`src/rtl/alu_arbiter_if.sv`:
```
// Bus bundle for the shared ALU arbiter.
// Two request channels, the ALU drive/return pair, and the response channel.
interface alu_arbiter_if #(
  parameter int WIDTH = 32,
  parameter int CW    = 5
);
  logic             req0_valid;
  logic             req0_ready;
  logic [WIDTH-1:0] req0_a;
  logic [WIDTH-1:0] req0_b;
  logic [CW-1:0]    req0_ctrl;
  logic             req1_valid;
  logic             req1_ready;
  logic [WIDTH-1:0] req1_a;
  logic [WIDTH-1:0] req1_b;
  logic [CW-1:0]    req1_ctrl;
  logic [WIDTH-1:0] alu_a;
  logic [WIDTH-1:0] alu_b;
  logic [CW-1:0]    alu_control;
  logic [WIDTH-1:0] alu_result;
  logic             alu_zero;
  logic             rsp_valid;
  logic             rsp_ready;
  logic             rsp_id;
  logic [WIDTH-1:0] rsp_result;
  logic             rsp_zero;
  logic             rsp_err;
  logic             busy;

  modport slave (
    input  req0_valid, req0_a, req0_b, req0_ctrl,
    output req0_ready,
    input  req1_valid, req1_a, req1_b, req1_ctrl,
    output req1_ready,
    output alu_a, alu_b, alu_control,
    input  alu_result, alu_zero,
    output rsp_valid, rsp_id, rsp_result, rsp_zero, rsp_err,
    input  rsp_ready,
    output busy
  );

  modport master (
    output req0_valid, req0_a, req0_b, req0_ctrl,
    input  req0_ready,
    output req1_valid, req1_a, req1_b, req1_ctrl,
    input  req1_ready,
    input  alu_a, alu_b, alu_control,
    output alu_result, alu_zero,
    input  rsp_valid, rsp_id, rsp_result, rsp_zero, rsp_err,
    output rsp_ready,
    input  busy
  );
endinterface

```
`src/rtl/alu_arbiter.sv`:
```
// Round-robin arbiter sharing one ALU between two requesters.
// Ports: clk, reset (async active-low), bus (slave side of alu_arbiter_if).
module alu_arbiter #(
  parameter int WIDTH  = 32,
  parameter int CW     = 5,
  parameter int MAX_OP = 9
) (
  input logic         clk,
  input logic         reset,
  alu_arbiter_if.slave bus
);

  localparam logic [CW-1:0] MAXC = CW'(MAX_OP);

  typedef enum logic [1:0] {
    IDLE,
    EXEC,
    RESP
  } state_t;

  state_t           state;
  state_t           nxt;
  logic [WIDTH-1:0] a_q;
  logic [WIDTH-1:0] b_q;
  logic [CW-1:0]    ctrl_q;
  logic             id_q;
  logic             last_q;
  logic [WIDTH-1:0] res_q;
  logic             zero_q;
  logic             err_q;

  logic             r0;
  logic             r1;
  logic             acc;
  logic [WIDTH-1:0] sel_a;
  logic [WIDTH-1:0] sel_b;
  logic [CW-1:0]    sel_c;
  logic             ill;

  // last_q==1 means requester 1 was granted last, so 0 has priority
  always_comb begin
    r0 = 1'b0;
    r1 = 1'b0;
    if (state == IDLE) begin
      r0 = bus.req0_valid & (~bus.req1_valid | last_q);
      r1 = bus.req1_valid & (~bus.req0_valid | ~last_q);
    end
  end

  assign acc   = r0 | r1;
  assign sel_a = r1 ? bus.req1_a : bus.req0_a;
  assign sel_b = r1 ? bus.req1_b : bus.req0_b;
  assign sel_c = r1 ? bus.req1_ctrl : bus.req0_ctrl;
  assign ill   = sel_c > MAXC;

  always_comb begin
    nxt = state;
    unique case (state)
      IDLE: if (acc) nxt = ill ? RESP : EXEC;
      EXEC: nxt = RESP;
      RESP: if (bus.rsp_ready) nxt = IDLE;
      default: nxt = IDLE;
    endcase
  end

  always_ff @(posedge clk or negedge reset) begin
    if (!reset) begin
      state  <= IDLE;
      a_q    <= '0;
      b_q    <= '0;
      ctrl_q <= '0;
      id_q   <= 1'b0;
      last_q <= 1'b1;
      res_q  <= '0;
      zero_q <= 1'b0;
      err_q  <= 1'b0;
    end else begin
      state <= nxt;
      if (acc) begin
        a_q    <= sel_a;
        b_q    <= sel_b;
        ctrl_q <= sel_c;
        id_q   <= r1;
        last_q <= r1;
        // illegal op: response is built here, EXEC is skipped
        if (ill) begin
          res_q  <= '0;
          zero_q <= 1'b0;
          err_q  <= 1'b1;
        end
      end
      if (state == EXEC) begin
        res_q  <= bus.alu_result;
        zero_q <= bus.alu_zero;
        err_q  <= 1'b0;
      end
    end
  end

  assign bus.req0_ready  = r0;
  assign bus.req1_ready  = r1;
  assign bus.alu_a       = (state == EXEC) ? a_q : '0;
  assign bus.alu_b       = (state == EXEC) ? b_q : '0;
  assign bus.alu_control = (state == EXEC) ? ctrl_q : '0;
  assign bus.rsp_valid   = (state == RESP);
  assign bus.rsp_id      = id_q;
  assign bus.rsp_result  = res_q;
  assign bus.rsp_zero    = zero_q;
  assign bus.rsp_err     = err_q;
  assign bus.busy        = (state != IDLE);

endmodule
```
`src/flat_wrapper.sv`:
```
// flat-port wrapper written by rule: the top's interface ports become plain ports
module alu_arbiter_flat 
#(
  parameter int WIDTH  = 32,
  parameter int CW     = 5,
  parameter int MAX_OP = 9
)
  (clk, reset, bus_req0_valid, bus_req0_a, bus_req0_b, bus_req0_ctrl, bus_req0_ready, bus_req1_valid, bus_req1_a, bus_req1_b, bus_req1_ctrl, bus_req1_ready, bus_alu_a, bus_alu_b, bus_alu_control, bus_alu_result, bus_alu_zero, bus_rsp_valid, bus_rsp_id, bus_rsp_result, bus_rsp_zero, bus_rsp_err, bus_rsp_ready, bus_busy);
  alu_arbiter_if #(.WIDTH(WIDTH), .CW(CW)) bus_i ();
  input logic clk;
  input logic reset;
  input wire logic [$bits(bus_i.req0_valid)-1:0] bus_req0_valid;
  input wire logic [$bits(bus_i.req0_a)-1:0] bus_req0_a;
  input wire logic [$bits(bus_i.req0_b)-1:0] bus_req0_b;
  input wire logic [$bits(bus_i.req0_ctrl)-1:0] bus_req0_ctrl;
  output wire logic [$bits(bus_i.req0_ready)-1:0] bus_req0_ready;
  input wire logic [$bits(bus_i.req1_valid)-1:0] bus_req1_valid;
  input wire logic [$bits(bus_i.req1_a)-1:0] bus_req1_a;
  input wire logic [$bits(bus_i.req1_b)-1:0] bus_req1_b;
  input wire logic [$bits(bus_i.req1_ctrl)-1:0] bus_req1_ctrl;
  output wire logic [$bits(bus_i.req1_ready)-1:0] bus_req1_ready;
  output wire logic [$bits(bus_i.alu_a)-1:0] bus_alu_a;
  output wire logic [$bits(bus_i.alu_b)-1:0] bus_alu_b;
  output wire logic [$bits(bus_i.alu_control)-1:0] bus_alu_control;
  input wire logic [$bits(bus_i.alu_result)-1:0] bus_alu_result;
  input wire logic [$bits(bus_i.alu_zero)-1:0] bus_alu_zero;
  output wire logic [$bits(bus_i.rsp_valid)-1:0] bus_rsp_valid;
  output wire logic [$bits(bus_i.rsp_id)-1:0] bus_rsp_id;
  output wire logic [$bits(bus_i.rsp_result)-1:0] bus_rsp_result;
  output wire logic [$bits(bus_i.rsp_zero)-1:0] bus_rsp_zero;
  output wire logic [$bits(bus_i.rsp_err)-1:0] bus_rsp_err;
  input wire logic [$bits(bus_i.rsp_ready)-1:0] bus_rsp_ready;
  output wire logic [$bits(bus_i.busy)-1:0] bus_busy;
  assign bus_i.req0_valid = bus_req0_valid;
  assign bus_i.req0_a = bus_req0_a;
  assign bus_i.req0_b = bus_req0_b;
  assign bus_i.req0_ctrl = bus_req0_ctrl;
  assign bus_req0_ready = bus_i.req0_ready;
  assign bus_i.req1_valid = bus_req1_valid;
  assign bus_i.req1_a = bus_req1_a;
  assign bus_i.req1_b = bus_req1_b;
  assign bus_i.req1_ctrl = bus_req1_ctrl;
  assign bus_req1_ready = bus_i.req1_ready;
  assign bus_alu_a = bus_i.alu_a;
  assign bus_alu_b = bus_i.alu_b;
  assign bus_alu_control = bus_i.alu_control;
  assign bus_i.alu_result = bus_alu_result;
  assign bus_i.alu_zero = bus_alu_zero;
  assign bus_rsp_valid = bus_i.rsp_valid;
  assign bus_rsp_id = bus_i.rsp_id;
  assign bus_rsp_result = bus_i.rsp_result;
  assign bus_rsp_zero = bus_i.rsp_zero;
  assign bus_rsp_err = bus_i.rsp_err;
  assign bus_i.rsp_ready = bus_rsp_ready;
  assign bus_busy = bus_i.busy;
  alu_arbiter #(.WIDTH(WIDTH), .CW(CW), .MAX_OP(MAX_OP)) u_core (.clk(clk), .reset(reset), .bus(bus_i));
endmodule
```
`config.mk`:
```
export PLATFORM = ihp-sg13g2
export DESIGN_NAME = alu_arbiter_flat
export DESIGN_NICKNAME = d
export VERILOG_FILES = /design/src/rtl/alu_arbiter_if.sv /design/src/rtl/alu_arbiter.sv /design/src/flat_wrapper.sv
export SDC_FILE = /design/constraint.sdc
export NUM_CORES = 1
export LEC_CHECK = 0
export BUFFER_PORTS_ARGS = -buffer_cell sg13g2_buf_2
export CAP_MARGIN = 20
export CORE_MARGIN = 25
export CORE_UTILIZATION = 35
export CTS_BUF_LIST = sg13g2_buf_4 sg13g2_buf_8
export DETAILED_ROUTE_END_ITERATION = 6
export PLACE_DENSITY_LB_ADDON = 0.2
export SLEW_MARGIN = 10
export SYNTH_ARGS = -nofsm -noshare
export SYNTH_HDL_FRONTEND = slang
export SYNTH_SLANG_ARGS = --single-unit
export TNS_END_PERCENT = 100
```
`constraint.sdc`:
```
create_clock -name clk -period 1.2 [get_ports clk]
set_clock_uncertainty 0.15 [all_clocks]
set_input_delay 0.12 -clock clk [delete_from_list [all_inputs] [get_ports clk]]
set_output_delay 0.12 -clock clk [all_outputs]
set_load 0.02 [all_outputs]
```
==> impl_metrics.json, run 1 <==
{
  "worstRegToRegCells": 8,
  "grt.total_usage": 0.0971,
  "num_rows": 42,
  "ys_types": 20,
  "avgViaCountPerCell": 5.61,
  "slowest_delay_ns": 0.19,
  "synth_comb_area_leader": "simple AND/OR/NAND/NOR gates",
  "finalCritPeriodShare": 1.17,
  "grt_overflow_total": 0,
  "slew_headroom": 0.905,
  "yosys_most_used_dff": "dfrbpq_1",
  "area.growth.synth_to_final_pct": 87.8,
  "yosysSeqAreaShare": 0.572,
  "nets": 1209,
  "ir_drop_mv": 22.9,
  "antenna_cells": 0,
  "synth-xor-area-share": 0,
  "synthMuxAreaShare": 0.0832,
  "hold_class": "in -> reg",
  "status": "complete, but fails checks",
  "violations": "fanout limit, setup timing",
  "initial_core_util": 0.358,
  "leakagePower_nw": 756,
  "gp_congestion": 0.619,
  "wl_metal2_mm": 17.9,
  "vias": 5817,
  "cts_buffers": 17,
  "synth_compound_area_frac": 0.112,
  "end_kind": "primary output",
  "postSynthNetCount": 667,
  "drv_fanout": 1,
  "finalCriticalPeriod_ns": 1.40,
  "fp.dieW_um": 212,
  "utilization": 0.672,
  "num_io_pins": 284,
  "yosys.area_share.simple": 0.190,
  "drc_errors": 0,
  "grt_max_degree": 17,
  "worstPathMaxFanout": 8,
  "max_cap_violations": 0,
  "whs_ns": 0.0215,
  "holdPathStages": 3,
  "cts_max_level": 4,
  "fin_ws_ns": -0.201,
  "wl_mm": 35.0,
  "clock-root-buffer": "buf_8",
  "syn_area_um2": 9160,
  "drt_pass1_iterations": 4,
  "clk_latency_ns": 0.23,
  "critPathRequiredTime_ns": 0.93,
  "synth_top_cell_by_area": "dfrbpq_1",
  "avgSynthCellArea_um2": 18.7,
  "slew_violations": 0,
  "synth_top_area_frac": 0.572,
  "route.metal4.wl_mm": 1.53,
  "fmax_mhz": 714,
  "fin_setup_tns_ns": -14.65,
  "place.port_buffers": 283,
  "p_per_area_nw_per_um2": 901,
  "routedWlPerCell_um": 33.8,
  "coreArea_um2": 25600,
  "cts.reportedPaths.clkPinSlew_ns": 0.03,
  "path_cells": "buf_2 -> nor2b_2 -> buf_8 -> buf_16 -> buf_1 -> and2_1 -> buf_8",
  "dieArea_um2": 44900,
  "synth_commonest_cells": "dfrbpq_1, and2_1, nand2_1",
  "die_y_um": 212,
  "worst_slew_pin_slew_ns": 0.239,
  "grt_pass1_vias": 6047,
  "drtIter0Drc": 380,
  "cts_num_sinks": 107,
  "rsz0062_at_grt": "yes",
  "antenna_found_initial": 0,
  "antenna_left": 0,
  "arrival_ns": 1.13,
  "yosysMostFrequentCell": "dfrbpq_1",
  "finalSetupViolCount": 143,
  "finalHoldViolations": 0,
  "n_fill_cell": 1076,
  "crit_path_top_delay_cell": "dfrbpq_2",
  "synth_seq_cells": 107,
  "hpwl_mm": 23.4,
  "cts_tree": "built",
  "taps": 0,
  "wl_metal3_mm": 15.6,
  "cp-start-kind": "flop",
  "drive_gt1_frac": 0.376,
  "synth_area_leaders": "dfrbpq_1, and2_1, mux2_1",
  "clk_path_buf_depth": 2,
  "ys_warn_count": 1,
  "crit_top_cell": "buf_8",
  "grt_pass1_wl_mm": 48.0,
  "synth_cells": 491,
  "worstSetupPathType": "reg -> out",
  "routed.top_layer": "Metal5"
}
[worst max-delay path: cells and delay by family, from the launching register on]
| kind | cells | cell delay (ns) |
|---|---|---|
| flops | 1 | 0.19 |
| simple gates | 2 | 0.26 |
| buf+inv | 5 | 0.44 |
[cell type report]
class	instances	area [um2]	share of cell area
clock buffer	17	401	0.0233
clock inverter	5	27.2	0.00158
inverter	3	27.2	0.00158
multi-input combinational	343	3560	0.207
sequential	107	5250	0.305
timing repair buffer	561	7940	0.462
[kinds of logic after synthesis]
| group | after synthesis |
|---|---|
| flops | 107 |
| mux | 42 |
| buf+inv | 41 |
| compound gates | 89 |
| simple gates | 212 |
[timing repair]
item / 4_1_cts / 5_1_grt
setup endpoints to repair: 161 / 166
hold buffers: 152 / 4
hold endpoints to repair: 103 / 4
resized for setup: 77 / 46
pin swaps: 20 / 15
setup buffers: 20 / 4
[metrics by stage]
step | total power, mW | worst slack (ns) | area [um2] | cells
5_1_grt | 16.2 | -0.272 | 17200 | 1036
3_5_place_dp | 12.2 | -0.103 | 12700 | 836
4_1_cts | 15.1 | -0.213 | 16800 | 1028
2_1_floorplan | 10.0 | 0.0491 | 9160 | 491
3_3_place_gp | 12.0 | -0.0719 | 12700 | 836
6_report | 15.5 | -0.201 | 17200 | 1036
[routing by layer]
layer   up-vias  track usage
Metal5        -            0
Metal4        2      0.00253
Metal3      232        0.156
Metal2     2749        0.239
Metal1     2834            -
[report_power, final]
group	total [mW]	switching [mW]	internal (mW)
combinational	5.94	2.49	3.45
sequential	7.65	0.552	7.10
clock	1.92	0.870	1.05
total	15.5	3.92	11.6
[flip-flops by register name, indices dropped and copies added (netlist names)]
name                   cells
u_core.a_q                32
u_core.state               2
u_core.bus.rsp_err         1
u_core.last_q              1
u_core.bus.rsp_zero        1
u_core.bus.rsp_id          1
u_core.b_q                32
u_core.ctrl_q              5
u_core.bus.rsp_result     32
[placed cells by master, fill, tap and decap left out, drive strengths merged]
| master | n |
|---|---|
| nor2 | 2 |
| mux2 | 42 |
| buf | 422 |
| nand2 | 99 |
| and2 | 102 |
| nand3 | 2 |
| inv | 8 |
| a22oi | 48 |
| nand2b | 4 |
| a21o | 35 |
| or2 | 1 |
| a221oi | 2 |
| dfrbpq | 107 |
| nor2b | 2 |
| o21ai | 4 |
| dlygate4sd3 | 156 |
[worst paths after layout]
kind | to | from | slack (ns)
setup / recovery | bus_alu_b[16] | u_core.state[0]$_DFFE_PN0P_ | -0.20
hold / removal | u_core.b_q[24]$_DFFE_PN0P_ | bus_req0_b[24] | 0.02
setup reg to reg | u_core.bus.rsp_result[5]$_DFFE_PN0P_ | u_core.state[0]$_DFFE_PN0P_ | -0.10
hold reg to reg | u_core.a_q[20]$_DFFE_PN0P_ | u_core.a_q[20]$_DFFE_PN0P_ | 0.13
max in group asynchronous | u_core.a_q[10]$_DFFE_PN0P_ | reset | 0.53
min in group asynchronous | u_core.a_q[19]$_DFFE_PN0P_ | reset | 0.07
Power figures use the tool's default switching activity.
==> inputs of run 2 (changes only) <==
- CORE_UTILIZATION: 35 -> 43
==> run 2 against run 1 <==
Against the previous run:
- the run still ends with fanout limit, setup timing unresolved
- non-clock buffer count is 4 lower
- register-to-register slack worse by 0.04 ns
- sequential power is 1% higher
- cell area is 2.5% higher
- clock power is 2% higher
- setup slack better by 0.014 ns
- critical path depth is 1 lower
- core utilization is 17 points higher
- critical path type unchanged
==> impl_metrics.json, run 2 (synthesis gave the netlist of run 1 again) <==
{
  "status": "complete, but fails checks",
  "violations": "fanout limit, setup timing",
  "clock-root-buffer": "buf_8",
  "cts_tree": "built",
  "clk_path_buf_depth": 2,
  "rsz0062_at_grt": "yes",
  "slew_violations": 0,
  "wl_metal2_mm": 20.9,
  "fin_ws_ns": -0.187,
  "worstSetupPathType": "reg -> out",
  "finalCriticalPeriod_ns": 1.39,
  "finalHoldViolations": 0,
  "drc_errors": 0,
  "wl_mm": 40.2,
  "clk_latency_ns": 0.23,
  "avgViaCountPerCell": 6.17,
  "coreArea_um2": 20900,
  "num_io_pins": 284,
  "dieArea_um2": 38400,
  "gp_congestion": 0.615,
  "cts_buffers": 17,
  "drtIter0Drc": 597,
  "vias": 6364,
  "finalCritPeriodShare": 1.16,
  "num_rows": 38,
  "holdPathStages": 3,
  "mostFrequentLayoutCell": "buf_2",
  "ir_drop_mv": 15.6,
  "wl_metal3_mm": 15.5,
  "antenna_left": 0,
  "grt_pass1_wl_mm": 52.5,
  "cts_num_sinks": 107,
  "place.port_buffers": 283,
  "route.metal4.wl_mm": 3.77,
  "hpwl_mm": 22.5,
  "nets": 1205,
  "worst_slew_pin_slew_ns": 0.266,
  "die_y_um": 196,
  "worst_hold_startpoint": "bus_req0_b[19]",
  "n_fill_cell": 570,
  "mostFrequentLayoutCells": "buf_2, dlygate4sd3_1, buf_8",
  "p_per_area_nw_per_um2": 923,
  "fp.dieW_um": 196,
  "slew_headroom": 0.894,
  "drt_pass1_iterations": 5,
  "finalSetupViolCount": 148,
  "cts_max_level": 4,
  "grt_pass1_vias": 6262,
  "fin_setup_tns_ns": -15.75,
  "timing.rr.end": "u_core.bus.rsp_result[18]$_DFFE_PN0P_",
  "antenna_found_initial": 0,
  "arrival_ns": 1.12,
  "ff2ff_setup_slack_ns": -0.14,
  "hold_path_end": "u_core.b_q[19]$_DFFE_PN0P_",
  "taps": 0,
  "grt_overflow_total": 0,
  "max_cap_violations": 0,
  "cts.reportedPaths.clkPinSlew_ns": 0.04,
  "power_mw": 16.3,
  "leakagePower_nw": 472,
  "cp-start-kind": "flop",
  "routedWlPerCell_um": 39.0,
  "end_kind": "primary output",
  "drv_fanout": 1,
  "worstRegToRegCells": 9,
  "grt_max_degree": 17,
  "initial_core_util": 0.439,
  "antenna_cells": 0,
  "fmax_mhz": 721,
  "critPathRequiredTime_ns": 0.93,
  "drive_gt1_frac": 0.392,
  "area.growth.synth_to_final_pct": 92.5,
  "grt.total_usage": 0.125,
  "hold_class": "in -> reg",
  "worstPathMaxFanout": 7,
  "r2r-start": "u_core.state[1]$_DFFE_PN0P_"
}
[run 2: changes by cell type in the layout (fill, tap and decap cells not counted), sizes merged]
cell / delta
dlygate4sd3: -5
buf: +1
[run 2: metal layers]
metal,GRT usage,part of all wire,vias up
Metal1,-,-,2834
Metal2,0.323,0.52,3114
Metal3,0.174,0.39,408
Metal4,0.0215,0.094,8
Metal5,0,0.0014,-
[run 2: what timing repair did]
action | 4_1_cts | 5_1_grt
setup buffers | 25 | 7
pin swaps | 61 | 53
endpoints found under the hold margin | 103 | 0
hold buffers | 151 | 0
cloned | 0 | 0
endpoints found under the setup margin | 170 | 174
resized for setup | 111 | 83
[run 2: layout make-up]
type	count	area [um2]	area share
clock buffers	17	401	0.0227
flip-flops and latches	107	5250	0.297
clock inverters	5	27.2	0.00154
repair buffers	557	8350	0.474
inverters	3	29.0	0.00165
multi-input cells	343	3580	0.203
[run 2: power by group]
group          switching [mW]  internal (mW)
clock                   0.908           1.05
combinational            2.78           3.80
sequential              0.630           7.10
total                    4.32           12.0
[run 2: worst max path at each step]
stage	start	endpoint	slack, ns	depth (start not counted)
4_1_cts	u_core.state[1]$_DFFE_PN0P_	bus_alu_a[6]	-0.15	6
3_3_place_gp	bus_req1_ctrl[2]	u_core.bus.rsp_result[31]$_DFFE_PN0P_	-0.05	8
5_1_grt	u_core.state[1]$_DFFE_PN0P_	bus_alu_a[18]	-0.26	6
2_1_floorplan	u_core.state[0]$_DFFE_PN0P_	u_core.bus.rsp_result[22]$_DFFE_PN0P_	0.05	8
6_report	u_core.state[1]$_DFFE_PN0P_	bus_alu_a[18]	-0.19	6
3_5_place_dp	u_core.state[0]$_DFFE_PN0P_	u_core.ctrl_q[3]$_DFFE_PN0P_	-0.09	5
[run 2: per-stage QoR]
stage	instance area (um2)	cells	hold WS [ns]	utilization	setup slack, ns
finish	17600	1032	0.0247	0.844	-0.187
global route	17600	1032	0.000551	0.844	-0.256
floorplan	9160	491	0.0670	-	0.0491
detailed placement	12500	834	0.127	0.599	-0.0862
CTS	16700	1030	0.00742	0.801	-0.147
global placement	12500	832	0.125	0.599	-0.0530
[run 2: critical path, cell delays in order, from the launching register on]
cell and delay (ns):
dfrbpq_2 0.20, buf_2 0.09, nor2b_2 0.14, buf_8 0.15, buf_16 0.08, and2_1 0.12
buf_8 0.10
